==> src/rtl/gate_model_misr.sv <==
// gate_model_misr
//   Response compactor for the combinational gate models. Each accepted
//   10-bit response vector is folded into a Galois-style multiple-input
//   signature register. After the requested number of vectors the block
//   reports the final signature and whether it matches the golden value.
//
// Ports:
//   clk        in   clock, all state updates on the rising edge
//   rst        in   synchronous active-high reset
//   start      in   begin a run (accepted only in IDLE and DONE)
//   num_vec    in   vectors to compact, latched on an accepted start
//   expected   in   golden signature, latched on an accepted start
//   resp_valid in   response vector present
//   resp       in   {N423,N422,N421,N420,N419,N418,N416,N415,N414,N408}
//   resp_ready out  block accepts resp this cycle
//   busy       out  run in progress
//   done       out  run complete, result outputs valid
//   pass       out  signature == expected, meaningful only while done=1
//   signature  out  current MISR contents
//   vec_count  out  vectors accepted in the current run
module gate_model_misr #(
  parameter int unsigned             WIDTH   = 10,
  parameter logic [WIDTH-1:0]        POLY    = 10'h009,
  parameter logic [WIDTH-1:0]        SEED    = 10'h000,
  parameter int unsigned             COUNT_W = 16
) (
  input  logic               clk,
  input  logic               rst,
  input  logic               start,
  input  logic [COUNT_W-1:0] num_vec,
  input  logic [WIDTH-1:0]   expected,
  input  logic               resp_valid,
  input  logic [WIDTH-1:0]   resp,
  output logic               resp_ready,
  output logic               busy,
  output logic               done,
  output logic               pass,
  output logic [WIDTH-1:0]   signature,
  output logic [COUNT_W-1:0] vec_count
);

  typedef enum logic [1:0] {
    IDLE = 2'd0,
    RUN  = 2'd1,
    DONE = 2'd2
  } state_e;

  state_e             state_q, state_d;
  logic [WIDTH-1:0]   sig_q, sig_d;
  logic [COUNT_W-1:0] cnt_q, cnt_d;
  logic [COUNT_W-1:0] num_q, num_d;
  logic [WIDTH-1:0]   exp_q, exp_d;

  logic [WIDTH-1:0]   sig_next;
  logic [COUNT_W-1:0] cnt_next;

  // Galois step: shift left, fold the outgoing MSB back through the taps,
  // then mix in the new response vector.
  always_comb begin
    sig_next = {sig_q[WIDTH-2:0], 1'b0} ^ (sig_q[WIDTH-1] ? POLY : '0) ^ resp;
    cnt_next = cnt_q + COUNT_W'(1);
  end

  always_comb begin
    state_d = state_q;
    sig_d   = sig_q;
    cnt_d   = cnt_q;
    num_d   = num_q;
    exp_d   = exp_q;
    case (state_q)
      IDLE, DONE: begin
        if (start) begin
          sig_d   = SEED;
          cnt_d   = '0;
          num_d   = num_vec;
          exp_d   = expected;
          state_d = (num_vec == '0) ? DONE : RUN;
        end
      end
      RUN: begin
        if (resp_valid) begin
          sig_d = sig_next;
          cnt_d = cnt_next;
          // Comparing the post-increment count against num avoids a
          // num-1 subtraction; num is nonzero whenever RUN is entered.
          if (cnt_next == num_q) begin
            state_d = DONE;
          end
        end
      end
      default: state_d = IDLE;
    endcase
  end

  always_ff @(posedge clk) begin
    if (rst) begin
      state_q <= IDLE;
      sig_q   <= SEED;
      cnt_q   <= '0;
      num_q   <= '0;
      exp_q   <= '0;
    end else begin
      state_q <= state_d;
      sig_q   <= sig_d;
      cnt_q   <= cnt_d;
      num_q   <= num_d;
      exp_q   <= exp_d;
    end
  end

  always_comb begin
    resp_ready = (state_q == RUN);
    busy       = (state_q == RUN);
    done       = (state_q == DONE);
    pass       = (state_q == DONE) && (sig_q == exp_q);
    signature  = sig_q;
    vec_count  = cnt_q;
  end

endmodule

==> config.mk <==
export PLATFORM = asap7
export DESIGN_NAME = gate_model_misr
export DESIGN_NICKNAME = d
export VERILOG_FILES = /design/src/rtl/gate_model_misr.sv
export SDC_FILE = /design/constraint.sdc
export NUM_CORES = 1
export LEC_CHECK = 0
export BUFFER_PORTS_ARGS = -buffer_cell BUFx2_ASAP7_75t_R
export CORE_MARGIN = 2
export CORE_UTILIZATION = 50
export CORNER = WC
export CTS_BUF_LIST = BUFx2_ASAP7_75t_R BUFx4_ASAP7_75t_R BUFx8_ASAP7_75t_R
export DETAILED_ROUTE_END_ITERATION = 8
export GPL_ROUTABILITY_DRIVEN = 0
export HOLD_SLACK_MARGIN = 6.0
export PLACE_DENSITY = 0.74
export SYNTH_ARGS = -nofsm -noshare
export SYNTH_HDL_FRONTEND = slang
export SYNTH_SLANG_ARGS = --single-unit
==> constraint.sdc <==
# times in ps, capacitances in fF
create_clock -name clk -period 950 [get_ports clk]
set_input_delay 190 -clock clk [delete_from_list [all_inputs] [get_ports clk]]
set_output_delay 190 -clock clk [all_outputs]
set_load 0.5 [all_outputs]
Word level (Yosys, flattened, before mapping):

Index checks and enable logic that the tools add are counted.

* multiplexer cells: 12
* bitwise operators: 2
* divide/modulo/power cells: 0
* shifts and indexed selects: 0
* $lt $le $gt $ge: 0
* reductions and logical operators: 8
* add/sub/neg operators: 1
* multipliers: 0
* equality and inequality tests: 7

Operator list (number)
* $mux W16: 2
* $pmux W16 S2: 1
* $mux W10: 2
* $pmux W10 S2: 1
* $add A16 B1 Y16 const B: 1
* $eq A16 B16 Y1: 1
* $logic_not A16 Y1: 1
* $eq A10 B10 Y1: 1
* $xor A10 B10 Y10: 1
* $xor A10 B4 Y10: 1
* $mux W2: 4
* $reduce_and A3 Y1: 2
* $mux W4: 1
* $ne A2 B2 Y1 const B: 2
* $pmux W2 S2: 1
* $eq A2 B1 Y1 const B: 1
* $eq A2 B2 Y1 const B: 1
* $logic_not A2 Y1: 1
* $ne A2 B1 Y1 const B: 1
* $reduce_and A2 Y1: 1
* $reduce_bool A2 Y1: 1
* $reduce_or A2 Y1: 1
* $logic_and A1 B1 Y1: 1

* input bits: 40
* bits in latches: 0
* logic and storage cells: 35
* output and inout port bits: 30
* RAM bits: 0
* ROM bits: 0
* memories kept: 0
* register bits: 54

Depth between registers and ports, before layout:

Gate-level depths: netlist of the first run.

* depth after elaboration: 5
* mapped depth: 9
* mapped depth without buffers: 7

Worst setup path after synthesis of the first run:

Ideal clock, no wire load.

* path kind: reg-to-reg
* from: reg cnt_q[5], in the netlist vec_count[5]
* to: reg state_q[0]
* stages on the path, launching flop included: 10
* path buffers: 2
* slack: 380.3 ps
* required time: 921.7 ps
* period minus slack after synthesis: 569.7 ps
* library setup time: 28.3 ps
* arrival: 541.4 ps
* cell sequence: DFFHQNx1 > BUFx6f > OR4x1 > BUFx6f > OR4x2 > XNOR2x2 > AND5x1 > AND5x1 > OA211x2 > OA21x2

* longest elaborated chain between the ends: 4

Ends and longest elaborated chain
* from (decl): RTL line 50 `logic [COUNT_W-1:0] cnt_q, cnt_d;`
* from (signal assigned): RTL line 105 `cnt_q <= cnt_d;`
* $add A16 B1 Y16: RTL line 61 `cnt_next = cnt_q + COUNT_W'(1);`
* $eq A16 B16 Y1: RTL line 86 `if (cnt_next == num_q) begin`
* $ne A2 B1 Y1 (no source line)
* $reduce_and A3 Y1 (no source line)
* to (signal assigned): RTL line 103 `state_q <= state_d;`
* to (decl): RTL line 48 `state_e state_q, state_d;`

Every way passes these cells.
A chain may end at the register's enable or synchronous reset.

Worst setup path after layout of the first run:

* from: reg cnt_q[0], in the netlist vec_count[0]
* to: reg state_q[0]

Same word-level chain as after synthesis.

==> results_dict.tcl, run 1 <==
set metrics [dict create \
    p_int_uw 80.7 \
    pwr-share-comb_pct 21.7 \
    final_nets 464 \
    synth_area_sq_um 49.8 \
    portBuffers 69 \
    io_pins 70 \
    cp.arrival_ps 736 \
    ff2ff_path_depth 7 \
    cts_root_buf "BUFx2" \
    vias 3426 \
    coreArea_sq_um 96.1 \
    ir_drop_mv 0.712 \
    cts.sinks 54 \
    power_frac_seq_pct 53.5 \
    grtUsageTotal_pct 6.33 \
    ys_seq_area_share_pct 31.6 \
    dp_hpwl_um 807 \
    hold_depth 2 \
    r2r_start "vec_count[0]$_SDFFE_PP0P_" \
    drive_gt1_share_pct 48.2 \
    critPathKind "reg2reg" \
    cp_max_fo 11 \
    grt_pass1_vias 3188 \
    setup_tns_ps 0 \
    hold_ws_ps 116 \
    drtIter0Drc 116 \
    cts_tree "done" \
    syn_nets 439 \
    globalRouteOverflowTotal 0 \
    cts_resized 0 \
    hold_violations 0 \
    worst_setup_path_end_kind "register" \
    clock_path_buffers 2 \
    synth.distinct_cells 30 \
    area_growth_pct 8.12 \
    max_slew_margin_pct 13.6 \
    r2r_end "state_q[0]$_SDFFE_PP0P_" \
    h-tree-depth 2 \
    synth_common_cells "54 x DFFHQNx1, 49 x BUFx2, 34 x INVx1" \
    viasPerCell 6.89 \
    dr.pass1.iters 4 \
    finalCritPeriodShare_pct 69.4 \
    setup.worst_path.start_class "register" \
    max_freq_ghz 1.52 \
    hold-path-endpoint "vec_count[15]$_SDFFE_PP0P_" \
    netlist_top_cells_area "DFFHQNx1 32%, XNOR2x2 9.0%, OA211x2 7.7%, BUFx2 7.2%, OA21x2 5.9%" \
    synth_warnings 1 \
    outcome "finished clean" \
    drv_cap 0 \
    grt_max_degree 31 \
    synth_area_per_cell_sq_um 0.125 \
    cts_hold_buf 0 \
    leakagePower_uw 0.660 \
    synth_ff_type "DFFHQNx1" \
    clk_latency_ps 90 \
    yosysMostFrequentCell "DFFHQNx1" \
    post-cts-setup-buffers 0 \
    synth_top_area_share_pct 31.6 \
    finClkSkew_ps 11.5 \
    power_density_mw_per_mm2 2060 \
    dieArea_sq_um 195 \
    synth.largest_area_cell "DFFHQNx1" \
    hold_start "vec_count[15]$_SDFFE_PP0P_" \
    p_clk_share_pct 24.8 \
    die_h_um 14.0 \
    worst_pin_slew_ps 276 \
    switchingPower_uw 29.5 \
    synthCells 399 \
    wl_per_cell_um 2.09 \
    diodes 0 \
    cp.required_ps 1027 \
    start_util_pct 51.8 \
    route.detailed.drc 0 \
    cts_buffers 5 \
    grt_pass1_wl_mm 1.62 \
    period_minus_slack_ps 659 \
    p_sw_share_pct 26.6 \
    drt-total-wl_mm 1.04 \
    synthArstFlopShare_pct 0 \
    rsz0062_at_grt "false" \
    die_x_um 14.0 \
    setup_viol 0 \
    timing_max_transition_violations_final 0 \
    r2r_slack_ps 291 \
    ys_ff_latch 54 \
    rows 36 \
    clkSlewWorstSetupHoldPaths_ps 78 \
    hp-class "reg2reg" \
    ant_nets 0 \
]
## sequential cells by signal, summed over array words and instances, names as in the netlist
register	count
num_q	16
vec_count	16
exp_q	10
signature	10
state_q	2
## cell type report
type	count	area [sq um]
multi-input cells	256	28.3
clock inverters	1	0.102
well taps	72	2.10
clock buffers	7	0.714
flip-flops and latches	54	15.7
fillers	549	42.3
inverters	34	1.49
repair buffers	73	5.37
## power groups by stage
stage / Clock (uW) / Sequential (uW) / Combinational (uW)
floorplan: 0 / 60.5 / 22.2
global placement: 0 / 61.3 / 23.8
detailed placement: 0 / 61.3 / 24.0
CTS: 27.7 / 59.2 / 24.2
global route: 29.1 / 59.5 / 25.3
finish: 27.5 / 59.3 / 24.1
## critical path: stages (launching register included)
cell	delay, ps
DFFHQNx1	143
OR4x1	127
OR4x2	106
XNOR2x2	52
AND5x1	53
AND5x1	80
OA211x2	50
OA21x2	32
## metal layers
metal	wire length, um	GRT usage [%]
M2	436	15.2
M3	451	11.1
M4	91	2.43
M5	57	2.23
M6	0	0
M7	0	0
## placed cells by master (no fill, tap or decap), types with 4 or more instances in the layout
cell type,Yosys,layout
AND2x2,8,8
AND3x1,10,10
AND4x1,6,6
AO21x1,9,9
AOI21x1,5,5
BUFx2,49,77
DFFHQNx1,54,54
INVx1,34,34
NAND2x1,32,32
NOR2x1,18,18
NOR3x1,4,4
OA211x2,33,33
OA21x2,29,29
OAI21x1,7,7
OR2x2,7,7
OR3x1,22,22
OR4x1,8,8
XNOR2x2,28,28
XOR2x2,13,13
## through the flow
| stage | area [sq um] | std cells | worst slack, ps | util (%) | power (uW) |
|---|---|---|---|---|---|
| 6_report | 53.8 | 497 | 291 | 56.0 | 111 |
| 5_1_grt | 53.8 | 497 | 281 | 56.0 | 114 |
| 4_1_cts | 53.8 | 497 | 297 | 56.0 | 111 |
| 3_5_place_dp | 53.0 | 489 | 306 | 55.2 | 85.3 |
| 3_3_place_gp | 53.0 | 489 | 316 | 55.2 | 85.2 |
| 2_1_floorplan | 49.8 | 399 | 380 | - | 82.7 |
## worst max path at each step
stage / from / endpoint / slack, ps / cells past startpoint
2_1_floorplan: vec_count[5]$_SDFFE_PP0P_ / state_q[0]$_SDFFE_PP0P_ / 380 / 9
5_1_grt: vec_count[0]$_SDFFE_PP0P_ / state_q[0]$_SDFFE_PP0P_ / 281 / 7
4_1_cts: vec_count[0]$_SDFFE_PP0P_ / state_q[0]$_SDFFE_PP0P_ / 297 / 7
3_3_place_gp: vec_count[0]$_SDFFE_PP0P_ / state_q[0]$_SDFFE_PP0P_ / 316 / 7
6_report: vec_count[0]$_SDFFE_PP0P_ / state_q[0]$_SDFFE_PP0P_ / 291 / 7
3_5_place_dp: vec_count[0]$_SDFFE_PP0P_ / state_q[0]$_SDFFE_PP0P_ / 306 / 7
## cells by family after synthesis
family	count (synthesis)	synth area share, %
flip-flops	54	31.6
buffers and inverters	89	11.5
AND/OR/NAND/NOR	127	24.1
XOR/XNOR	41	13.2
AO/OA/AOI/OAI	88	19.5
No activity file was read; power rests on OpenSTA's default activity.
==> inputs of run 2 (changes only) <==
Settings changed: ABC_AREA from default to 1.
Clock period 950 ps to 622 ps, I/O delays scaled along.
==> results_dict.tcl, run 2 <==
set metrics [dict create \
    synth_top_area_share_pct 31.8 \
    dieArea_sq_um 195 \
    hold_depth 2 \
    hold_violations 0 \
    worst_setup_path_end_kind "output pin" \
    cts_resized 0 \
    coreArea_sq_um 96.1 \
    cts_hold_buf 0 \
    synthArstFlopShare_pct 0 \
    final_nets 493 \
    r2r_start "vec_count[0]$_SDFFE_PP0P_" \
    routed-wl-m4_um 101 \
    ir_drop_mv 1.32 \
    ys_ff_latch 54 \
    fin_util_pct 57.4 \
    vias 3437 \
    max_slew_margin_pct 15.5 \
    io_pins 70 \
    r2r_end "state_q[0]$_SDFFE_PP0P_" \
    wl_per_cell_um 1.98 \
    viasPerCell 6.53 \
    placedCellCount 518 \
    synth_area_sq_um 49.5 \
    yosysMostFrequentCell "INVx1" \
    r2r_slack_ps 56 \
    synth_compound_area_share_pct 24.4 \
    drtIter0Drc 63 \
    final_cell_mix "76 x BUFx2, 54 x DFFHQNx1, 53 x INVx1, 42 x NAND2x1, 35 x OA21x2" \
    hold_start "rst" \
    layout_commonest_cell "BUFx2" \
    post-cts-setup-buffers 0 \
    synth_warnings 1 \
    clk_latency_ps 88 \
    rows 36 \
    synth_fa_ha_area_share_pct 0 \
    die_x_um 14.0 \
    grt_pass1_vias 3325 \
    grt_max_degree 52 \
    synthXorXnorAreaFrac_pct 7.13 \
    netlist_top_cells_area "DFFHQNx1 32%, NAND2x1 7.4%, OA21x2 7.2%, AND2x2 5.3%, NOR2x1 5.1%" \
    cp_max_fo 6 \
    worst_pin_slew_ps 270 \
    setup_viol 0 \
    h-tree-depth 2 \
    cts_root_buf "BUFx2" \
    timing_max_transition_violations_final 0 \
    dr.pass1.iters 3 \
    power_density_mw_per_mm2 3450 \
    syn_nets 445 \
    grt_pass1_wl_mm 1.66 \
    portBuffers 69 \
    cp.required_ps 498 \
    setup_tns_ps 0 \
    leakagePower_uw 0.672 \
    cts.sinks 54 \
    drt-total-wl_mm 1.04 \
    ys_seq_area_share_pct 31.8 \
    wl_m2_um 396 \
    period_minus_slack_ps 576 \
    outcome "finished clean" \
    synth_comb_area_leader "simple AND/OR/NAND/NOR gates" \
    ff2ff_path_depth 12 \
    synth.distinct_cells 30 \
    die_h_um 14.0 \
    grtUsageTotal_pct 6.55 \
    route.detailed.drc 0 \
    critPathKind "reg2out" \
    hold_ws_ps 48.8 \
    hold-path-endpoint "state_q[1]$_SDFFE_PP0P_" \
    synth_area_per_cell_sq_um 0.122 \
    synth.largest_area_cell "DFFHQNx1" \
    hp-class "in2reg" \
    start_util_pct 51.5 \
    cp.arrival_ps 452 \
    ant_nets 0 \
    finalCritPeriodShare_pct 92.6 \
    cts_tree "done" \
    synth_common_cells "55 x INVx1, 54 x DFFHQNx1, 42 x NAND2x1" \
    clock_path_buffers 2 \
    setup.worst_path.start_class "register" \
    finClkSkew_ps 9.60 \
    drv_cap 0 \
    design_power_total_uw 190 \
    clkSlewWorstSetupHoldPaths_ps 74 \
    area_growth_pct 11.4 \
    synthSimpleGateAreaFrac_pct 26.8 \
    max_freq_ghz 1.74 \
    stdcell_count 526 \
    globalRouteOverflowTotal 0 \
    dp_hpwl_um 838 \
    drive_gt1_share_pct 41.9 \
    synthCells 405 \
    cts_buffers 5 \
    diodes 0 \
    wl_m3_um 498 \
    synth_ff_type "DFFHQNx1" \
    rsz0062_at_grt "false" \
]
## run 2: area by class of cell
type / count / area [sq um]
sequential: 54 / 15.7
timing repair buffer: 71 / 5.19
clock inverter: 1 / 0.0583
clock buffer: 7 / 0.612
fill: 555 / 40.9
multi-input combinational: 263 / 28.9
tap: 72 / 2.10
inverter: 58 / 2.61
## run 2: worst max-delay path, cell delays in order (launching register included)
cell and delay (ps):
DFFHQNx1 108, INVx1 51, NOR2x1 35, OA21x2 37
AND5x1 61, AND4x1 44, BUFx2 28
## run 2: per-stage QoR
stage               setup slack [ps]  instance area [sq um]
floorplan                        148                   49.5
global placement                86.6                   54.5
detailed placement              69.9                   54.5
CTS                             38.3                   55.2
global route                    17.3                   55.2
finish                          45.9                   55.2
## run 2: where the power goes
group	switching [uW]	internal (uW)	total, uW
logic	26.8	28.2	55.5
registers	6.84	90.6	97.6
clock network	24.9	12.3	37.2
## run 2: worst max path at each step
stage / to / slack [ps] / startpoint
after floorplan: state_q[0]$_SDFFE_PP0P_ / 148 / vec_count[2]$_SDFFE_PP0P_
after global placement: state_q[1]$_SDFFE_PP0P_ / 87 / vec_count[0]$_SDFFE_PP0P_
after detailed placement: state_q[1]$_SDFFE_PP0P_ / 70 / vec_count[0]$_SDFFE_PP0P_
after CTS: pass / 38 / state_q[0]$_SDFFE_PP0P_
after global routing: pass / 17 / state_q[0]$_SDFFE_PP0P_
final: pass / 46 / state_q[0]$_SDFFE_PP0P_
## run 2: cell families (layout without fill, tap and decap cells)
logic type,after synthesis,in the layout
flops,54,54
buf+inv,88,137
simple gates,133,133
compound gates,108,108
xor+xnor,22,22
## run 2: routing by layer
layer / up-vias / track usage [%] / share of wire [%]
M1: 1404 / - / -
M2: 1812 / 13.8 / 38
M3: 169 / 13.2 / 48
M4: 52 / 2.97 / 9.7
M5: 0 / 1.90 / 4.4
M6: 0 / 0 / 0
M7: - / 0 / 0
==> inputs of run 3 (changes only) <==
Settings changed: ABC_AREA 1 to default, GPL_TIMING_DRIVEN from default to 0.
==> results_dict.tcl, run 3 (synthesis results as in run 1) <==
set metrics [dict create \
    cp_max_fo 9 \
    r2r_start "vec_count[5]$_SDFFE_PP0P_" \
    cp.depth 9 \
    r2r_slack_ps 21 \
    ant_nets 0 \
    period_minus_slack_ps 601 \
    worst_setup_path_end_kind "register" \
    drive_gt1_share_pct 53.9 \
    diodes 0 \
    final_nets 514 \
    dieArea_sq_um 195 \
    hold_start "rst" \
    setup_tns_ps 0 \
    drtIter0Drc 100 \
    cp.required_ps 691 \
    crit_buf_inv 2 \
    grt_max_degree 17 \
    clock_path_buffers 2 \
    max_slew_margin_pct 70.1 \
    hold_violations 0 \
    grtUsageTotal_pct 6.70 \
    dp_hpwl_um 888 \
    critPathKind "reg2reg" \
    h-tree-depth 2 \
    route.detailed.drc 0 \
    worst_pin_slew_ps 95.7 \
    io_pins 70 \
    clk_latency_ps 91 \
    hp-class "in2reg" \
    crit_family "simple AND/OR/NAND/NOR gates" \
    power_density_mw_per_mm2 2970 \
    cp.arrival_ps 671 \
    multi_input_area_sq_um 28.5 \
    cp_cell_sequence "BUFx6f -> OR4x1 -> BUFx6f -> OR4x2 -> XNOR2x2 -> AND5x1 -> AND5x2 -> OA211x2 -> OA21x2" \
    cts_tree "done" \
    critPathMaxStageDelay_ps 97 \
    cts.sinks 54 \
    cts_root_buf "BUFx2" \
    grt_pass1_wl_mm 1.70 \
    drv_cap 0 \
    cts_buffers 5 \
    globalRouteOverflowTotal 0 \
    placedCellCount 539 \
    rows 36 \
    clkSlewWorstSetupHoldPaths_ps 81 \
    ff2ff_path_depth 9 \
    vias 3702 \
    ir_drop_mv 1.21 \
    finalCritPeriodShare_pct 96.7 \
    die_h_um 14.0 \
    dr.pass1.iters 4 \
    num-fill-cells 543 \
    area_growth_pct 16.0 \
    drt-total-wl_mm 1.09 \
    stdcell_count 547 \
    setup.worst_path.start_class "register" \
    coreArea_sq_um 96.1 \
    grt_pass1_vias 3393 \
    die_x_um 14.0 \
    wl_per_cell_um 2.00 \
    start_util_pct 51.8 \
    register_area_sq_um 15.7 \
    outcome "finished clean" \
    setup_viol 0 \
    portBuffers 68 \
    final_cell_mix "123 x BUFx2, 54 x DFFHQNx1, 34 x INVx1, 33 x OA211x2, 32 x NAND2x1" \
    hold_depth 2 \
    cp_common_cell "BUFx6f" \
    viasPerCell 6.77 \
    rsz0062_at_grt "false" \
    cts_hold_buf 0 \
    max_freq_ghz 1.66 \
    hold-path-endpoint "vec_count[0]$_SDFFE_PP0P_" \
    layout_commonest_cell "BUFx2" \
    timing_max_transition_violations_final 0 \
    r2r_end "state_q[0]$_SDFFE_PP0P_" \
    crit_slowest_cell "DFFHQNx1" \
    leakagePower_uw 0.738 \
    finClkSkew_ps 10.7 \
]
==> run 3: how the worst max path moves through the flow <==
stage,start,to,slack (ps)
5_1_grt,vec_count[5]$_SDFFE_PP0P_,state_q[0]$_SDFFE_PP0P_,11
4_1_cts,vec_count[5]$_SDFFE_PP0P_,state_q[0]$_SDFFE_PP0P_,12
3_3_place_gp,vec_count[5]$_SDFFE_PP0P_,state_q[0]$_SDFFE_PP0P_,29
2_1_floorplan,vec_count[5]$_SDFFE_PP0P_,state_q[0]$_SDFFE_PP0P_,52
3_5_place_dp,vec_count[5]$_SDFFE_PP0P_,state_q[0]$_SDFFE_PP0P_,27
6_report,vec_count[5]$_SDFFE_PP0P_,state_q[0]$_SDFFE_PP0P_,21
==> run 3: stage by stage <==
step	hold slack, ps	cell area (sq um)	power [uW]	utilization [%]	setup slack, ps
floorplan	105	49.8	126	-	52.3
global placement	111	56.8	135	59.2	28.9
detailed placement	112	56.8	135	59.2	27.3
CTS	64.8	57.5	172	59.9	12.5
global route	60.7	57.7	177	60.1	11.0
finish	64.9	57.7	172	60.1	20.8
==> run 3: worst reg2reg max path: stages, from the launching register on <==
cell and delay, ps:
DFFHQNx1 97, BUFx6f 39, OR4x1 62, BUFx6f 36, OR4x2 91, XNOR2x2 51, AND5x1 56, AND5x2 72
OA211x2 46, OA21x2 31
==> run 3: final cells by class <==
class	instances	area share, %
sequential	54	27.3
clock buffer	7	1.06
clock inverter	1	0.202
tap	72	3.64
buffer	55	7.35
multi-input combinational	256	49.3
inverter	34	2.58
timing repair buffer	68	8.59
==> run 3: metal layers <==
| metal | share of wire, % | global-route usage (%) | wire, um |
|---|---|---|---|
| M2 | 42 | 15.5 | 455 |
| M3 | 45 | 12.3 | 488 |
| M4 | 9.0 | 2.57 | 98 |
| M5 | 4.7 | 2.26 | 51 |
| M6 | 0 | 0 | 0 |
| M7 | 0 | 0 | 0 |
==> run 3: power by group <==
group	total (uW)	internal, uW	leakage (uW)	switching, uW
logic	42.0	24.9	0.583	16.5
clock network	39.5	13.0	0.0111	26.5
registers	90.1	85.8	0.145	4.14
==> run 3: what timing repair did <==
| item | CTS | global route |
|---|---|---|
| setup endpoints to repair | 0 | 1 |
| setup buffers | 0 | 0 |
| resized for setup | 0 | 1 |
